## config.mk

```make
export PLATFORM = ihp-sg13g2
export DESIGN_NAME = limit_fifo
export DESIGN_NICKNAME = d
export VERILOG_FILES = /design/src/rtl/fifo_pkg.sv /design/src/rtl/fifo_ram.sv /design/src/rtl/limit_fifo.sv
export SDC_FILE = /design/constraint.sdc
export NUM_CORES = 1
export LEC_CHECK = 0
export BUFFER_PORTS_ARGS = -buffer_cell sg13g2_buf_2
export CAP_MARGIN = 0
export CORE_ASPECT_RATIO = 0.9
export CORE_UTILIZATION = 45
export DETAILED_ROUTE_END_ITERATION = 16
export PLACE_DENSITY = 0.66
export SYNTH_ARGS = -nofsm -noshare
export SYNTH_HDL_FRONTEND = slang
export SYNTH_SLANG_ARGS = --single-unit
```

## constraint.sdc

```tcl
create_clock -name clk -period 1.67 [get_ports clk]
set_clock_uncertainty 0.15 [all_clocks]
set_input_delay 0.0835 -clock clk [delete_from_list [all_inputs] [get_ports clk]]
set_output_delay 0.0835 -clock clk [all_outputs]
set_load 0.01 [all_outputs]
```

## src/rtl/fifo_pkg.sv

```systemverilog
// Shared constants and helpers for the limit-controlled FIFO family.
// cap_of widens before adding so limit = DEPTH-1 yields DEPTH without truncation.
package fifo_pkg;

  localparam int unsigned DEFAULT_DATA_W = 8;
  localparam int unsigned DEFAULT_ADDR_W = 2;

  function automatic int unsigned cap_of(input int unsigned limit);
    return limit + 1;
  endfunction

endpackage

```

## src/rtl/fifo_ram.sv

```systemverilog
// Simple dual-port register array: synchronous write, asynchronous read.
module fifo_ram
  import fifo_pkg::*;
#(
  parameter int unsigned DATA_W = DEFAULT_DATA_W,
  parameter int unsigned ADDR_W = DEFAULT_ADDR_W
) (
  input  logic              clk,
  input  logic              write_en,
  input  logic [ADDR_W-1:0] write_addr,
  input  logic [DATA_W-1:0] write_data,
  input  logic [ADDR_W-1:0] read_addr,
  output logic [DATA_W-1:0] read_data
);

  localparam int unsigned DEPTH = 1 << ADDR_W;

  logic [DATA_W-1:0] mem [DEPTH];

  always_ff @(posedge clk) begin
    if (write_en) begin
      mem[write_addr] <= write_data;
    end
  end

  assign read_data = mem[read_addr];

endmodule

```

## src/rtl/limit_fifo.sv

```systemverilog
// Single-clock FIFO with run-time capacity limit, occupancy count and sticky error flags.
// Full/empty derive only from count, so pointer wrap never needs disambiguation.
module limit_fifo
  import fifo_pkg::*;
#(
  parameter int unsigned DATA_W = DEFAULT_DATA_W,
  parameter int unsigned ADDR_W = DEFAULT_ADDR_W,
  parameter bit          FWFT   = 1'b0
) (
  input  logic              clk,
  input  logic              reset,
  input  logic              write_en,
  input  logic [DATA_W-1:0] data_in,
  input  logic              read_en,
  output logic [DATA_W-1:0] data_out,
  input  logic [ADDR_W-1:0] limit,
  input  logic              clear_errors,
  output logic              is_full,
  output logic              is_empty,
  output logic [ADDR_W:0]   count,
  output logic              overflow,
  output logic              underflow
);

  logic [ADDR_W-1:0] wr_ptr;
  logic [ADDR_W-1:0] rd_ptr;
  logic [ADDR_W:0]   cap;
  logic              wr_ok;
  logic              rd_ok;
  logic [DATA_W-1:0] ram_data;

  // Live limit feeds full immediately; acceptance uses pre-edge state.
  always_comb begin
    cap      = (ADDR_W+1)'(cap_of(32'(limit)));
    is_full  = (count >= cap);
    is_empty = (count == '0);
    wr_ok    = write_en & ~is_full;
    rd_ok    = read_en & ~is_empty;
  end

  always_ff @(posedge clk) begin
    if (reset) begin
      wr_ptr <= '0;
      rd_ptr <= '0;
      count  <= '0;
    end else begin
      if (wr_ok) wr_ptr <= wr_ptr + ADDR_W'(1);
      if (rd_ok) rd_ptr <= rd_ptr + ADDR_W'(1);
      case ({wr_ok, rd_ok})
        2'b10:   count <= count + (ADDR_W+1)'(1);
        2'b01:   count <= count - (ADDR_W+1)'(1);
        default: count <= count;
      endcase
    end
  end

  // A new error in the same cycle as clear_errors keeps the flag set.
  always_ff @(posedge clk) begin
    if (reset) begin
      overflow  <= 1'b0;
      underflow <= 1'b0;
    end else begin
      if (write_en & is_full)  overflow <= 1'b1;
      else if (clear_errors)   overflow <= 1'b0;
      if (read_en & is_empty)  underflow <= 1'b1;
      else if (clear_errors)   underflow <= 1'b0;
    end
  end

  fifo_ram #(
    .DATA_W (DATA_W),
    .ADDR_W (ADDR_W)
  ) u_ram (
    .clk        (clk),
    .write_en   (wr_ok),
    .write_addr (wr_ptr),
    .write_data (data_in),
    .read_addr  (rd_ptr),
    .read_data  (ram_data)
  );

  if (FWFT) begin : g_fwft
    assign data_out = ram_data;
  end else begin : g_reg
    logic [DATA_W-1:0] data_q;
    always_ff @(posedge clk) begin
      if (reset)      data_q <= '0;
      else if (rd_ok) data_q <= ram_data;
    end
    assign data_out = data_q;
  end

endmodule

```

# Yosys cells after proc, flatten, opt, wreduce, memory -nomap -nowiden
# Memories as Yosys holds them, arrays and structs flattened. A register that Yosys moved wholly into a read port is not among the register bits.
# Index checks and enable logic that the tools add are counted.
word_totals:
  ff_bits: 9
  latchBits: 0
  ramBits: 32
  mem_bits_ro: 0
  out_inout_bits: 15
  elab_cells: 30
  mem_count: 1
mem_list:
  columns: ["memory", "words", "width", "rd", "rd_ports_with_merged_regs", "wr", "line", "text"]
  rows:
  - ["u_ram.mem", 4, 8, 1, 1, 1, "fifo_ram.sv:18", "logic [DATA_W-1:0] mem [DEPTH];"]
classes:
  add_sub_neg: 5
  mul: 0
  div_mod_pow: 0
  magnitude_cmp: 1
  eq_ne: 2
  n_shift: 0
  muxes: 6
  n_bitwise: 6
  reduce_logical: 4
op_table:
  columns: ["operator", "n"]
  rows:
  - ["one-hot mux 3 bit (2 select lines)", 1]
  - ["nonzero test 2 bit", 3]
  - ["2-to-1 mux 1 bit", 5]
  - ["adder 2 x 1 -> 2 bit (second input constant)", 2]
  - ["AND 1 bit", 4]
  - ["adder 2 x 1 -> 3 bit (second input constant)", 1]
  - ["adder 3 x 1 -> 3 bit (second input constant)", 1]
  - [">= comparator 3 bit", 1]
  - ["logical NOT 3 bit", 1]
  - ["subtractor 3 x 1 -> 3 bit (second input constant)", 1]
  - ["== test 2 x 1 -> 1 bit (second input constant)", 1]
  - ["== test 2 bit (second input constant)", 1]
  - ["inverter 1 bit", 2]

# Logic depth before layout (Yosys ltp)
# Gate-level depths: netlist (run 1).
logic_depth:
  ltp_word: 6
  ltp_mapped: 7

# Hierarchy
# A second synthesis (run 1) with hierarchy kept.
unflattened:
  hier_cells: 169
  area_unflattened_um2: 4022.4
by_module_without_submodules:
  columns: ["module", "n_inst", "cells_per_inst", "area_each_um2"]
  rows:
  - ["fifo_ram", 1, 83, 2561.9]
  - ["limit_fifo", 1, 86, 1460.5]

# Worst setup path after synthesis (run 1)
# OpenSTA, ideal clock, no wires.
synth_timing:
  path_type: "reg-to-reg"
  start: "reg count[0]"
  end: "mem u_ram.mem[1][0] in the netlist's numbering"
  setup_time_ns: 0.122
  arrival_ns: 1.086
  setup_slack_ns: 0.313
  stages_incl_launch_ff: 7
  n_path_buf: 1
  cell_sequence: "dfrbpq_1 -> nor2b_1 -> o21ai_1 -> nand3b_1 -> buf_4 -> nor3_2 -> mux2_1"
synth_between:
  elab_chain_cells: 5
synth_lines:
  columns: ["element", "line", "text"]
  rows:
  - ["from (decl)", "limit_fifo.sv:20", "output logic [ADDR_W:0] count,"]
  - ["from (signal assigned)", "limit_fifo.sv:50", "2'b10: count <= count + (ADDR_W+1)'(1);"]
  - ["from (signal assigned)", "limit_fifo.sv:51", "2'b01: count <= count - (ADDR_W+1)'(1);"]
  - ["from (signal assigned)", "limit_fifo.sv:52", "default: count <= count;"]
  - [">= comparator 3 bit", "limit_fifo.sv:35", "is_full = (count >= cap);"]
  - ["inverter 1 bit", "limit_fifo.sv:37", "wr_ok = write_en & ~is_full;"]
  - ["AND 1 bit", "limit_fifo.sv:37", null]
  - ["2-to-1 mux 1 bit", "fifo_ram.sv:21", "if (write_en) begin"]
  - ["2-to-1 mux 1 bit (not written as such)", "fifo_ram.sv:22", "mem[write_addr] <= write_data;"]
  - ["to (decl)", "fifo_ram.sv:18", null]
# No other way between the ends.

# Worst setup path in the final report (run 1)
layout_timing:
  start: "reg count[1]"
  end: "mem u_ram.mem[1][1] in the netlist's numbering"
# The elaborated chain is that of the path after synthesis.

==> results of run 1 <==
[layer usage]
layer	up-vias	share of wire, %
Metal1	803	-
Metal2	609	52
Metal3	26	46
Metal4	0	1.6
Metal5	-	0
[sequential cells by signal, indices dropped and copies added (netlist names)]
register	count
wr_ptr	2
overflow	1
rd_ptr	2
data_out	8
count	3
underflow	1
u_ram.mem	32
[layout make-up]
cell class / count / area, sq um
Multi-Input combinational cell: 104 / 1502
Sequential cell: 49 / 2400
Tie cell: 49 / 355.6
Clock inverter: 7 / 38.10
Timing Repair Buffer: 56 / 580.6
Clock buffer: 9 / 130.6
Fill cell: 439 / 3562
Inverter: 5 / 27.22
[cells in the mapped netlist (all sizes together)]
cell type / instances / area (sq um)
xor2: 1 / 14.52
nand2b: 3 / 27.22
nor3: 4 / 58.06
nor2: 8 / 58.06
buf: 7 / 59.88
o21ai: 3 / 27.22
a22oi: 2 / 21.70
nand2: 20 / 145.2
dfrbpq: 49 / 2400
tiehi: 1 / 7.258
a21oi: 10 / 90.72
nand3b: 2 / 25.40
mux2: 34 / 616.9
xnor2: 4 / 58.06
nor2b: 3 / 27.22
or3: 1 / 12.70
inv: 5 / 27.22
mux4: 8 / 304.8
or4: 1 / 14.52
[power by group]
group | internal [mW] | switching [mW]
registers | 2.24 | 0.170
clock network | 0.211 | 0.265
logic | 0.572 | 0.358
[what timing repair did]
item	4_1_cts	5_1_grt
resized for setup	0	0
hold endpoints to repair	37	0
hold buffers	13	0
[worst max-delay path, stage by stage, from the launching register on]
cell	delay, ns
dfrbpq_1	0.22
nor2b_1	0.09
o21ai_1	0.11
nand3b_1	0.26
nor3_2	0.14
buf_1	0.21
mux2_1	0.20
[cells by family after synthesis]
kind of cell / after synthesis
AND/OR/NAND/NOR: 42
other: 1
multiplexers: 42
XOR/XNOR: 5
flip-flops: 49
AO/OA/AOI/OAI: 15
buffers and inverters: 12
[final timing paths]
| path | start | cells after the start | to |
|---|---|---|---|
| worst max-delay path | count[1] | 6 | u_ram.mem[1][1] |
| worst min register to register | data_out[6] | 2 | data_out[6] |
| worst max register to register | count[1] | 6 | u_ram.mem[1][1] |
| worst min-delay path | data_out[6] | 2 | data_out[6] |
[stage by stage]
stage	cells	instance area, sq um	utilization (%)	power [mW]
finish	279	5035	58.57	3.817
global route	279	5035	58.57	4.019
CTS	279	5035	58.57	3.852
detailed placement	250	4654	54.14	3.350
global placement	250	4654	54.14	3.338
floorplan	214	4345	-	3.075
==> reports/results.ini, run 1 <==
[global_route]
top_usage_layer = Metal2
grt_max_degree = 9
first_global_vias = 1582
antenna_found_initial = 0
use_metal2_pct = 13.37
globalRoutemetal4Util_pct = 0
overflow = 0
groute.layer.metal3.usage_pct = 9.532
grt_pass1_wl_microns = 10190
grt_use_total_pct = 5.633

[sta]
rsz0062_at_grt = false
hold_viol = 0
hold_ws_ns = 0.1492
worst_slack_ns = 0.1705
drv_fanout = 0
min_period_over_period_pct = 89.79
min_period_ns = 1.500
setup_viol = 0
finalSetupTns_ns = 0
maxSlewHeadroom_pct = 89.72
timing.fmax_mhz = 666.9
slew_viol_final = 0
max_slew.worst_pin.slew_ns = 0.2578

[final_layout]
drive_above_1_share_pct = 15.41
syn_to_final_growth_pct = 25.96
nets = 289
layout_common_cells = 49 x dfrbpq_1, 49 x tiehi, 34 x mux2_1
antennaDiodeCount = 0

[worst_hold_path]
hp-class = reg -> reg

[placement]
dp_hpwl_microns = 4655
gp_congestion = 0.4538
port-buffer-count = 29
place_ws_ns = 0.1723

[clock_network]
cts_buffer_depth = 2
clock-root-buffer = buf_4
tritoncts = built
clk_latency_ns = 0.23
cts_num_sinks = 49
clkTransAtPathRegs_ns = 0.05
htree_levels = 3
cts_setup_buffers = 0
numCtsBuffers = 9

[yosys]
yosysUniqueCellTypes = 22
synth_comb_area_leader = multiplexers
synth_area_sq_um = 3997
postSynthAreaPerCell_sq_um = 24.08
synth-seq-cells = 49
synth_simple_gate_area_share_pct = 9.215
yosysSeqAreaShare_pct = 60.06
synthXorXnorAreaFrac_pct = 1.816
synth_cells = 166
synth_compound_area_share_pct = 3.493
yosys_warnings = 1
synth.area.mux_share_pct = 23.06

[setup_path]
worstPathRequired_ns = 1.64
reg2reg_setup_slack_ns = 0.17
cp_max_fo = 6
critPathCaptureType = register
worst_setup_path_start_kind = register
critical_path_class = reg -> reg
critPathArrivalTime_ns = 1.47

[floorplan]
dieArea_sq_um = 16710
rows = 23
pin_count = 30
n_tap_cell = 0
coreArea_sq_um = 8597
die_width_microns = 134.3
die_h_microns = 124.4
initial_utilization_pct = 46.50

[power_and_ir_drop]
p_leak_nw = 251.8
worst_ir_drop_vdd_mv = 6.361
power.density_nw_per_um2 = 758.1

[detailed_routing]
drt_iter0_drc = 71
antenna_left = 0
drcViolationCount = 0
via_count = 1438
vias_per_cell = 5.154
dr.pass1.iters = 4
wl_microns = 6274
drt-metal2-wl_microns = 3282
metal4_length_microns = 103
wire_per_inst_microns = 22.49
dr_wl_metal3_microns = 2888

[status]
outcome = finished clean

[flow_run]
drv_cap = 0

(Power assumes the default switching activity.)
==> inputs of run 2 (changes only) <==
--- a/config.mk
+++ b/config.mk
@@ -5,6 +5,7 @@
 export SDC_FILE = /design/constraint.sdc
 export NUM_CORES = 1
 export LEC_CHECK = 0
+export ABC_AREA = 1
 export BUFFER_PORTS_ARGS = -buffer_cell sg13g2_buf_2
 export CAP_MARGIN = 0
 export CORE_ASPECT_RATIO = 0.9
==> run 2 against run 1 <==
Clock power about the same. Register-to-register slack improved by 0.03 ns. Area after synthesis rose by 5.3%. Die area grew 3.8%. Cell count rose by 32%. Hold slack worse by 0.0093 ns. Largest power group unchanged.
==> reports/results.ini, run 2 <==
[status]
outcome = finished clean

[yosys]
synth_cells = 256  ; +54%
postSynthAreaPerCell_sq_um = 16.44  ; -32%
yosys_warnings = 1  ; unchanged
synth_area_sq_um = 4208  ; +5.3%
synth_simple_gate_area_share_pct = 15.91  ; +6.7 points
synthFlopType = dfrbpq_1
synth_common_cells = 49 x dfrbpq_1, 47 x nand2_1, 41 x o21ai_1
synth_compound_area_share_pct = 15.65  ; +12 points
synth.area.top_cells = dfrbpq_1 57%, o21ai_1 8.8%, nand2_1 8.1%
yosysUniqueCellTypes = 21  ; -4.5%
yosysMostFrequentCell = dfrbpq_1
synth_area_leader_cell = dfrbpq_1
yosysTopAreaCellShare_pct = 57.05  ; -3.0 points
synthXorXnorAreaFrac_pct = 0  ; -1.8 points
yosysSeqAreaShare_pct = 57.05  ; -3.0 points
synth_comb_area_leader = simple AND/OR/NAND/NOR gates
synth.area.mux_share_pct = 3.450  ; -20 points
synth-seq-cells = 49  ; unchanged

[setup_path]
worstPathRequired_ns = 1.63  ; about the same
cp-startpoint = count[1]
critPathCaptureType = register
path_cells = nand2_2 -> nand2_2 -> nor2_2 -> nand2_2 -> inv_1 -> nand3_1 -> buf_1 -> o21ai_1
r2r-end = u_ram.mem[2][4]
critical_path_class = reg -> reg
r2r-start = count[1]
path_buf_inv = 2  ; +1
crit_cells = 8  ; +2
crit_end = u_ram.mem[2][4]
worstRegToRegCells = 8  ; +2
crit_top_cell = nand2_2
critPathArrivalTime_ns = 1.42  ; -0.05 ns
cpLargestDelayFamily = simple AND/OR/NAND/NOR gates
worst_setup_path_start_kind = register
cp_max_fo = 8  ; +2
cp_slowest_stage_delay_ns = 0.27  ; about the same
reg2reg_setup_slack_ns = 0.21  ; +0.03 ns
cp_slowest_cell = nand3_1

[global_route]
grt_pass1_wl_microns = 11410  ; +12%
first_global_vias = 1964  ; +24%
grt_use_total_pct = 5.786  ; +0.15 points
overflow = 0  ; unchanged
grt_max_degree = 9  ; unchanged
antenna_found_initial = 0  ; unchanged

[final_layout]
antennaDiodeCount = 0  ; unchanged
nets = 377  ; +30%
multi_input_area_sq_um = 1473  ; -1.9%
layout_common_cells = 49 x dfrbpq_1, 49 x tiehi, 47 x nand2_1
fin_util_pct = 58.85  ; +0.28 points
syn_to_final_growth_pct = 23.16
seqCellArea_sq_um = 2400  ; unchanged
fillers = 490  ; +12%
drive_above_1_share_pct = 13.90  ; -1.5 points
largest_reg_flops = 32  ; unchanged
largest-register = u_ram.mem

[sta]
slew_viol_final = 0  ; unchanged
setup_viol = 0  ; unchanged
timing.fmax_mhz = 682.6  ; +2.4%
rsz0062_at_grt = false
maxSlewHeadroom_pct = 88.10  ; -1.6 points
min_period_over_period_pct = 87.72  ; -2.1 points
drv_fanout = 0  ; unchanged
finalSetupTns_ns = 0  ; unchanged
max_slew.worst_pin.slew_ns = 0.2984  ; +0.04062 ns
hold_ws_ns = 0.1400  ; -0.009255 ns
min_period_ns = 1.465  ; -0.03461 ns
hold_viol = 0  ; unchanged

[clock_network]
cts_buffer_depth = 2  ; unchanged
clock-root-buffer = buf_4
numCtsBuffers = 9  ; unchanged
clkTransAtPathRegs_ns = 0.05  ; about the same
htree_levels = 3  ; unchanged
cts.repair.resized = 0  ; unchanged
tritoncts = built
cts_num_sinks = 49  ; unchanged
clk_latency_ns = 0.23  ; about the same

[detailed_routing]
via_count = 1846  ; +28%
drcViolationCount = 0  ; unchanged
drt_iter0_drc = 60  ; -15%
dr.pass1.iters = 4  ; unchanged
metal4_length_microns = 81  ; -21%
wl_microns = 6821  ; +8.7%
vias_per_cell = 5.030  ; -2.4%
wire_per_inst_microns = 18.59  ; -17%
routed.top_layer = Metal4
drt-metal2-wl_microns = 3616  ; +10%
dr_wl_metal3_microns = 3122  ; +8.1%
antenna_left = 0  ; unchanged

[worst_hold_path]
hp-class = reg -> reg
whs_path_depth = 2  ; unchanged

[floorplan]
die_width_microns = 136.9  ; +1.9%
dieArea_sq_um = 17350  ; +3.8%
n_tap_cell = 0  ; unchanged
coreArea_sq_um = 8805  ; +2.4%
pin_count = 30  ; unchanged
rows = 23  ; unchanged
initial_utilization_pct = 47.78  ; +1.3 points
die_h_microns = 126.7  ; +1.9%

[placement]
gp_congestion = 0.4787  ; +5.5%
dp_hpwl_microns = 5156  ; +11%
port-buffer-count = 29  ; unchanged

[power_and_ir_drop]
p_leak_nw = 249.0  ; -1.1%
power.density_nw_per_um2 = 734.0  ; -3.2%
p_total_mw = 3.804  ; -0.35%
worst_ir_drop_vdd_mv = 7.760  ; +22%

[flow_run]
drv_cap = 0  ; unchanged

==> run 2: worst min-delay path by stage <==
stage,to,from,slack [ns]
3_5_place_dp,count[1],reset,0.10
5_1_grt,u_ram.mem[2][0],u_ram.mem[2][0],0.15
2_1_floorplan,count[1],reset,-0.01
6_report,u_ram.mem[3][5],u_ram.mem[3][5],0.14
3_3_place_gp,count[1],reset,0.10
4_1_cts,count[2],limit[1],0.13
==> run 2: area by class of cell <==
type,count,share of cell area [%]
sequential,49,46.32
clock inverter,7,0.7353
clock buffer,9,2.521
timing repair buffer,59,11.59
inverter,32,3.536
multi-input combinational,162,28.43
tie,49,6.863
==> run 2: through the flow <==
stage	setup WS (ns)	instance area (sq um)	instances
3_5_place_dp	0.2243	4801	338
4_1_cts	0.2003	5182	367
3_3_place_gp	0.3187	4801	338
6_report	0.2051	5182	367
2_1_floorplan	0.5184	4556	304
5_1_grt	0.01873	5182	367
==> run 2: tightest hold or removal path: cells and delay by family (launching register included) <==
family | cells | cell delay (ns)
flip-flops | 1 | 0.18
AO/OA/AOI/OAI | 1 | 0.04
AND/OR/NAND/NOR | 1 | 0.04
==> run 2: kinds of logic (layout without fill, tap and decap cells) <==
logic type	after synthesis	in the layout
AOI/OAI and AO/OA	71	71
and+or+nand+nor	83	83
other	1	49
DFF	49	49
buffers and inverters	44	107
muxes	8	8
==> run 2: repair_timing <==
item	CTS	global route
hold endpoints to repair	39	0
setup buffers	0	0
hold buffers	13	0
endpoints found under the setup margin	0	0
==> run 2: routing by layer <==
metal | vias to the layer above | global-route usage (%)
Metal4 | 0 | 0
Metal3 | 15 | 9.956
Metal5 | - | 0
Metal1 | 1043 | -
Metal2 | 788 | 13.68
==> run 2: where the power goes <==
group / internal (mW) / switching [mW]
logic: 0.433 / 0.540
registers: 2.20 / 0.157
clock network: 0.211 / 0.265
==> inputs of run 3 (changes only) <==
--- a/config.mk
+++ b/config.mk
@@ -9,9 +9,12 @@
 export BUFFER_PORTS_ARGS = -buffer_cell sg13g2_buf_2
 export CAP_MARGIN = 0
 export CORE_ASPECT_RATIO = 0.9
+export CORE_MARGIN = 20
 export CORE_UTILIZATION = 45
 export DETAILED_ROUTE_END_ITERATION = 16
 export PLACE_DENSITY = 0.66
+export REMOVE_ABC_BUFFERS = 1
 export SYNTH_ARGS = -nofsm -noshare
 export SYNTH_HDL_FRONTEND = slang
 export SYNTH_SLANG_ARGS = --single-unit
+export TNS_END_PERCENT = 100
==> run 3 against run 2 <==
Sequential power about the same. Register-to-register slack better by 0.07 ns. Sequential share of layout area down 0.065 points. Critical path depth unchanged. Utilization down 0.20 points. Maximum frequency up 4.9%. Largest cell class unchanged. Sequential cell count unchanged.
==> reports/results.ini, run 3 (synthesis gave the netlist of run 2 again) <==
[status]
outcome = finished clean

[final_layout]
layout_common_cells = 49 x dfrbpq_1, 49 x tiehi, 47 x nand2_1
final_cells = 368  ; +0.27%
drive_above_1_share_pct = 13.86  ; -0.038 points
largest-register = u_ram.mem
nets = 378  ; +0.27%
antennaDiodeCount = 0  ; unchanged
syn_to_final_growth_pct = 23.33
largest_reg_flops = 32  ; unchanged

[setup_path]
crit_top_cell = nand2_2
cp_max_fo = 8  ; unchanged
worst_setup_path_start_kind = register
path_buf_inv = 2  ; unchanged
critical_path_class = reg -> reg
cp_slowest_cell = dfrbpq_1
worstPathRequired_ns = 1.62  ; about the same
path_cells = nand2_2 -> nand2_2 -> nor2_2 -> nand2_2 -> inv_1 -> nand3_1 -> buf_1 -> o21ai_1
critPathArrivalTime_ns = 1.34  ; -0.08 ns
critPathCaptureType = register
cpLargestDelayFamily = simple AND/OR/NAND/NOR gates
cp_slowest_stage_delay_ns = 0.23  ; -0.04 ns

[placement]
dp_cells = 339  ; +0.30%
place_ws_ns = 0.2787  ; +0.05441 ns
port-buffer-count = 29  ; unchanged
gp_congestion = 0.4727  ; -1.3%
dp_hpwl_microns = 5276  ; +2.3%

[floorplan]
rows = 23  ; unchanged
dieArea_sq_um = 18700  ; +7.7%
die_width_microns = 141.9  ; +3.7%
initial_utilization_pct = 47.56  ; -0.23 points
pin_count = 30  ; unchanged
coreArea_sq_um = 8847  ; +0.47%
die_h_microns = 131.7  ; +3.9%
n_tap_cell = 0  ; unchanged

[power_and_ir_drop]
switchingPower_mw = 0.9400  ; -2.2%
seqPwrFrac_pct = 62.3  ; +0.4 points
p_comb_share_pct = 25.3  ; -0.3 points
p_total_mw = 3.785  ; -0.49%
power.density_nw_per_um2 = 729.4  ; -0.63%
p_leak_nw = 253.8  ; +2.0%
internal_power_mw = 2.845  ; about the same
clockPowerShare_pct = 12.3  ; -0.2 points
worst_ir_drop_vdd_mv = 18.74  ; +140%
switching_share_pct = 24.84  ; -0.44 points

[clock_network]
clkTransAtPathRegs_ns = 0.05  ; about the same
tritoncts = built
htree_levels = 3  ; unchanged
cts_num_sinks = 49  ; unchanged
numCtsBuffers = 9  ; unchanged
clk_latency_ns = 0.23  ; about the same
clock-root-buffer = buf_4
cts_buffer_depth = 2  ; unchanged

[global_route]
grt_use_total_pct = 5.251  ; -0.53 points
first_global_vias = 1907  ; -2.9%
antenna_found_initial = 0  ; unchanged
overflow = 0  ; unchanged
grt_max_degree = 9  ; unchanged
grt_pass1_wl_microns = 10980  ; -3.8%

[detailed_routing]
dr_wl_metal3_microns = 3106  ; -0.51%
drt_iter0_drc = 62  ; +3.3%
dr.pass1.iters = 4  ; unchanged
vias_per_cell = 4.927  ; -2.1%
drt-metal2-wl_microns = 3686  ; +1.9%
metal4_length_microns = 23  ; -72%
wl_microns = 6815  ; about the same
drcViolationCount = 0  ; unchanged
via_count = 1813  ; -1.8%
antenna_left = 0  ; unchanged
wire_per_inst_microns = 18.52  ; -0.36%

[sta]
setup_viol = 0  ; unchanged
finalSetupTns_ns = 0  ; unchanged
min_period_ns = 1.396  ; -0.06874 ns
slew_viol_final = 0  ; unchanged
maxSlewHeadroom_pct = 92.33  ; +4.2 points
max_slew.worst_pin.slew_ns = 0.1923  ; -0.1061 ns
timing.fmax_mhz = 716.3  ; +4.9%
hold_viol = 0  ; unchanged
worst_slack_ns = 0.2738  ; +0.06874 ns
drv_fanout = 0  ; unchanged
min_period_over_period_pct = 83.60  ; -4.1 points
rsz0062_at_grt = false

[flow_run]
drv_cap = 0  ; unchanged

[worst_hold_path]
hp-class = in -> reg

==> run 3: changes by cell type in the layout (fill, tap and decap cells not counted) <==
cell   change
buf_1      +1
==> run 3: final timing paths <==
path | from | end | slack (ns) | cells past startpoint
setup / recovery | count[1] | u_ram.mem[0][5] | 0.27 | 8
hold reg to reg | u_ram.mem[2][1] | u_ram.mem[2][1] | 0.14 | 2
setup reg to reg | count[1] | u_ram.mem[0][5] | 0.27 | 8
hold / removal | limit[1] | count[2] | 0.13 | 9
==> run 3: per-stage QoR <==
stage / area [sq um] / hold WS, ns / utilization [%]
finish: 5189 / 0.1345 / 58.65
global route: 5189 / 0.1518 / 58.65
CTS: 5189 / 0.1260 / 58.65
detailed placement: 4808 / 0.1137 / 54.35
global placement: 4808 / 0.1057 / 54.35
floorplan: 4413 / -0.01378 / -
==> run 3: power groups by stage <==
stage / clock network [mW] / logic (mW) / registers, mW
after global routing: 0.528 / 1.09 / 2.39
after CTS: 0.483 / 0.977 / 2.36
after detailed placement: 0 / 0.943 / 2.39
after global placement: 0 / 0.930 / 2.38
final: 0.466 / 0.959 / 2.36
after floorplan: 0 / 0.608 / 2.37
==> run 3: cell type report <==
class	count	area, sq um
clock buffers	9	130.6
clock inverters	7	38.10
fillers	485	3658
inverters	32	183.3
multi-input cells	162	1473
flip-flops and latches	49	2400
tie cells	49	355.6
repair buffers	60	607.8
==> run 3: worst reg2reg max path, stage by stage, from the launching register on <==
cell and delay, ns:
dfrbpq_1 0.23, nand2_2 0.06, nand2_2 0.05, nor2_2 0.09, nand2_2 0.09, inv_1 0.07, nand3_1 0.19, buf_1 0.20
o21ai_1 0.13
==> run 3: metal layers <==
metal	GRT usage (%)	up-vias	share of wire, %
Metal1	-	1051	-
Metal5	0	-	0
Metal4	0	0	0.34
Metal2	12.60	758	54
Metal3	8.793	4	46
==> run 3: timing repair <==
item	4_1_cts	5_1_grt
hold buffers	13	0
resized for setup	0	0
setup buffers	0	0
endpoints found under the hold margin	39	0
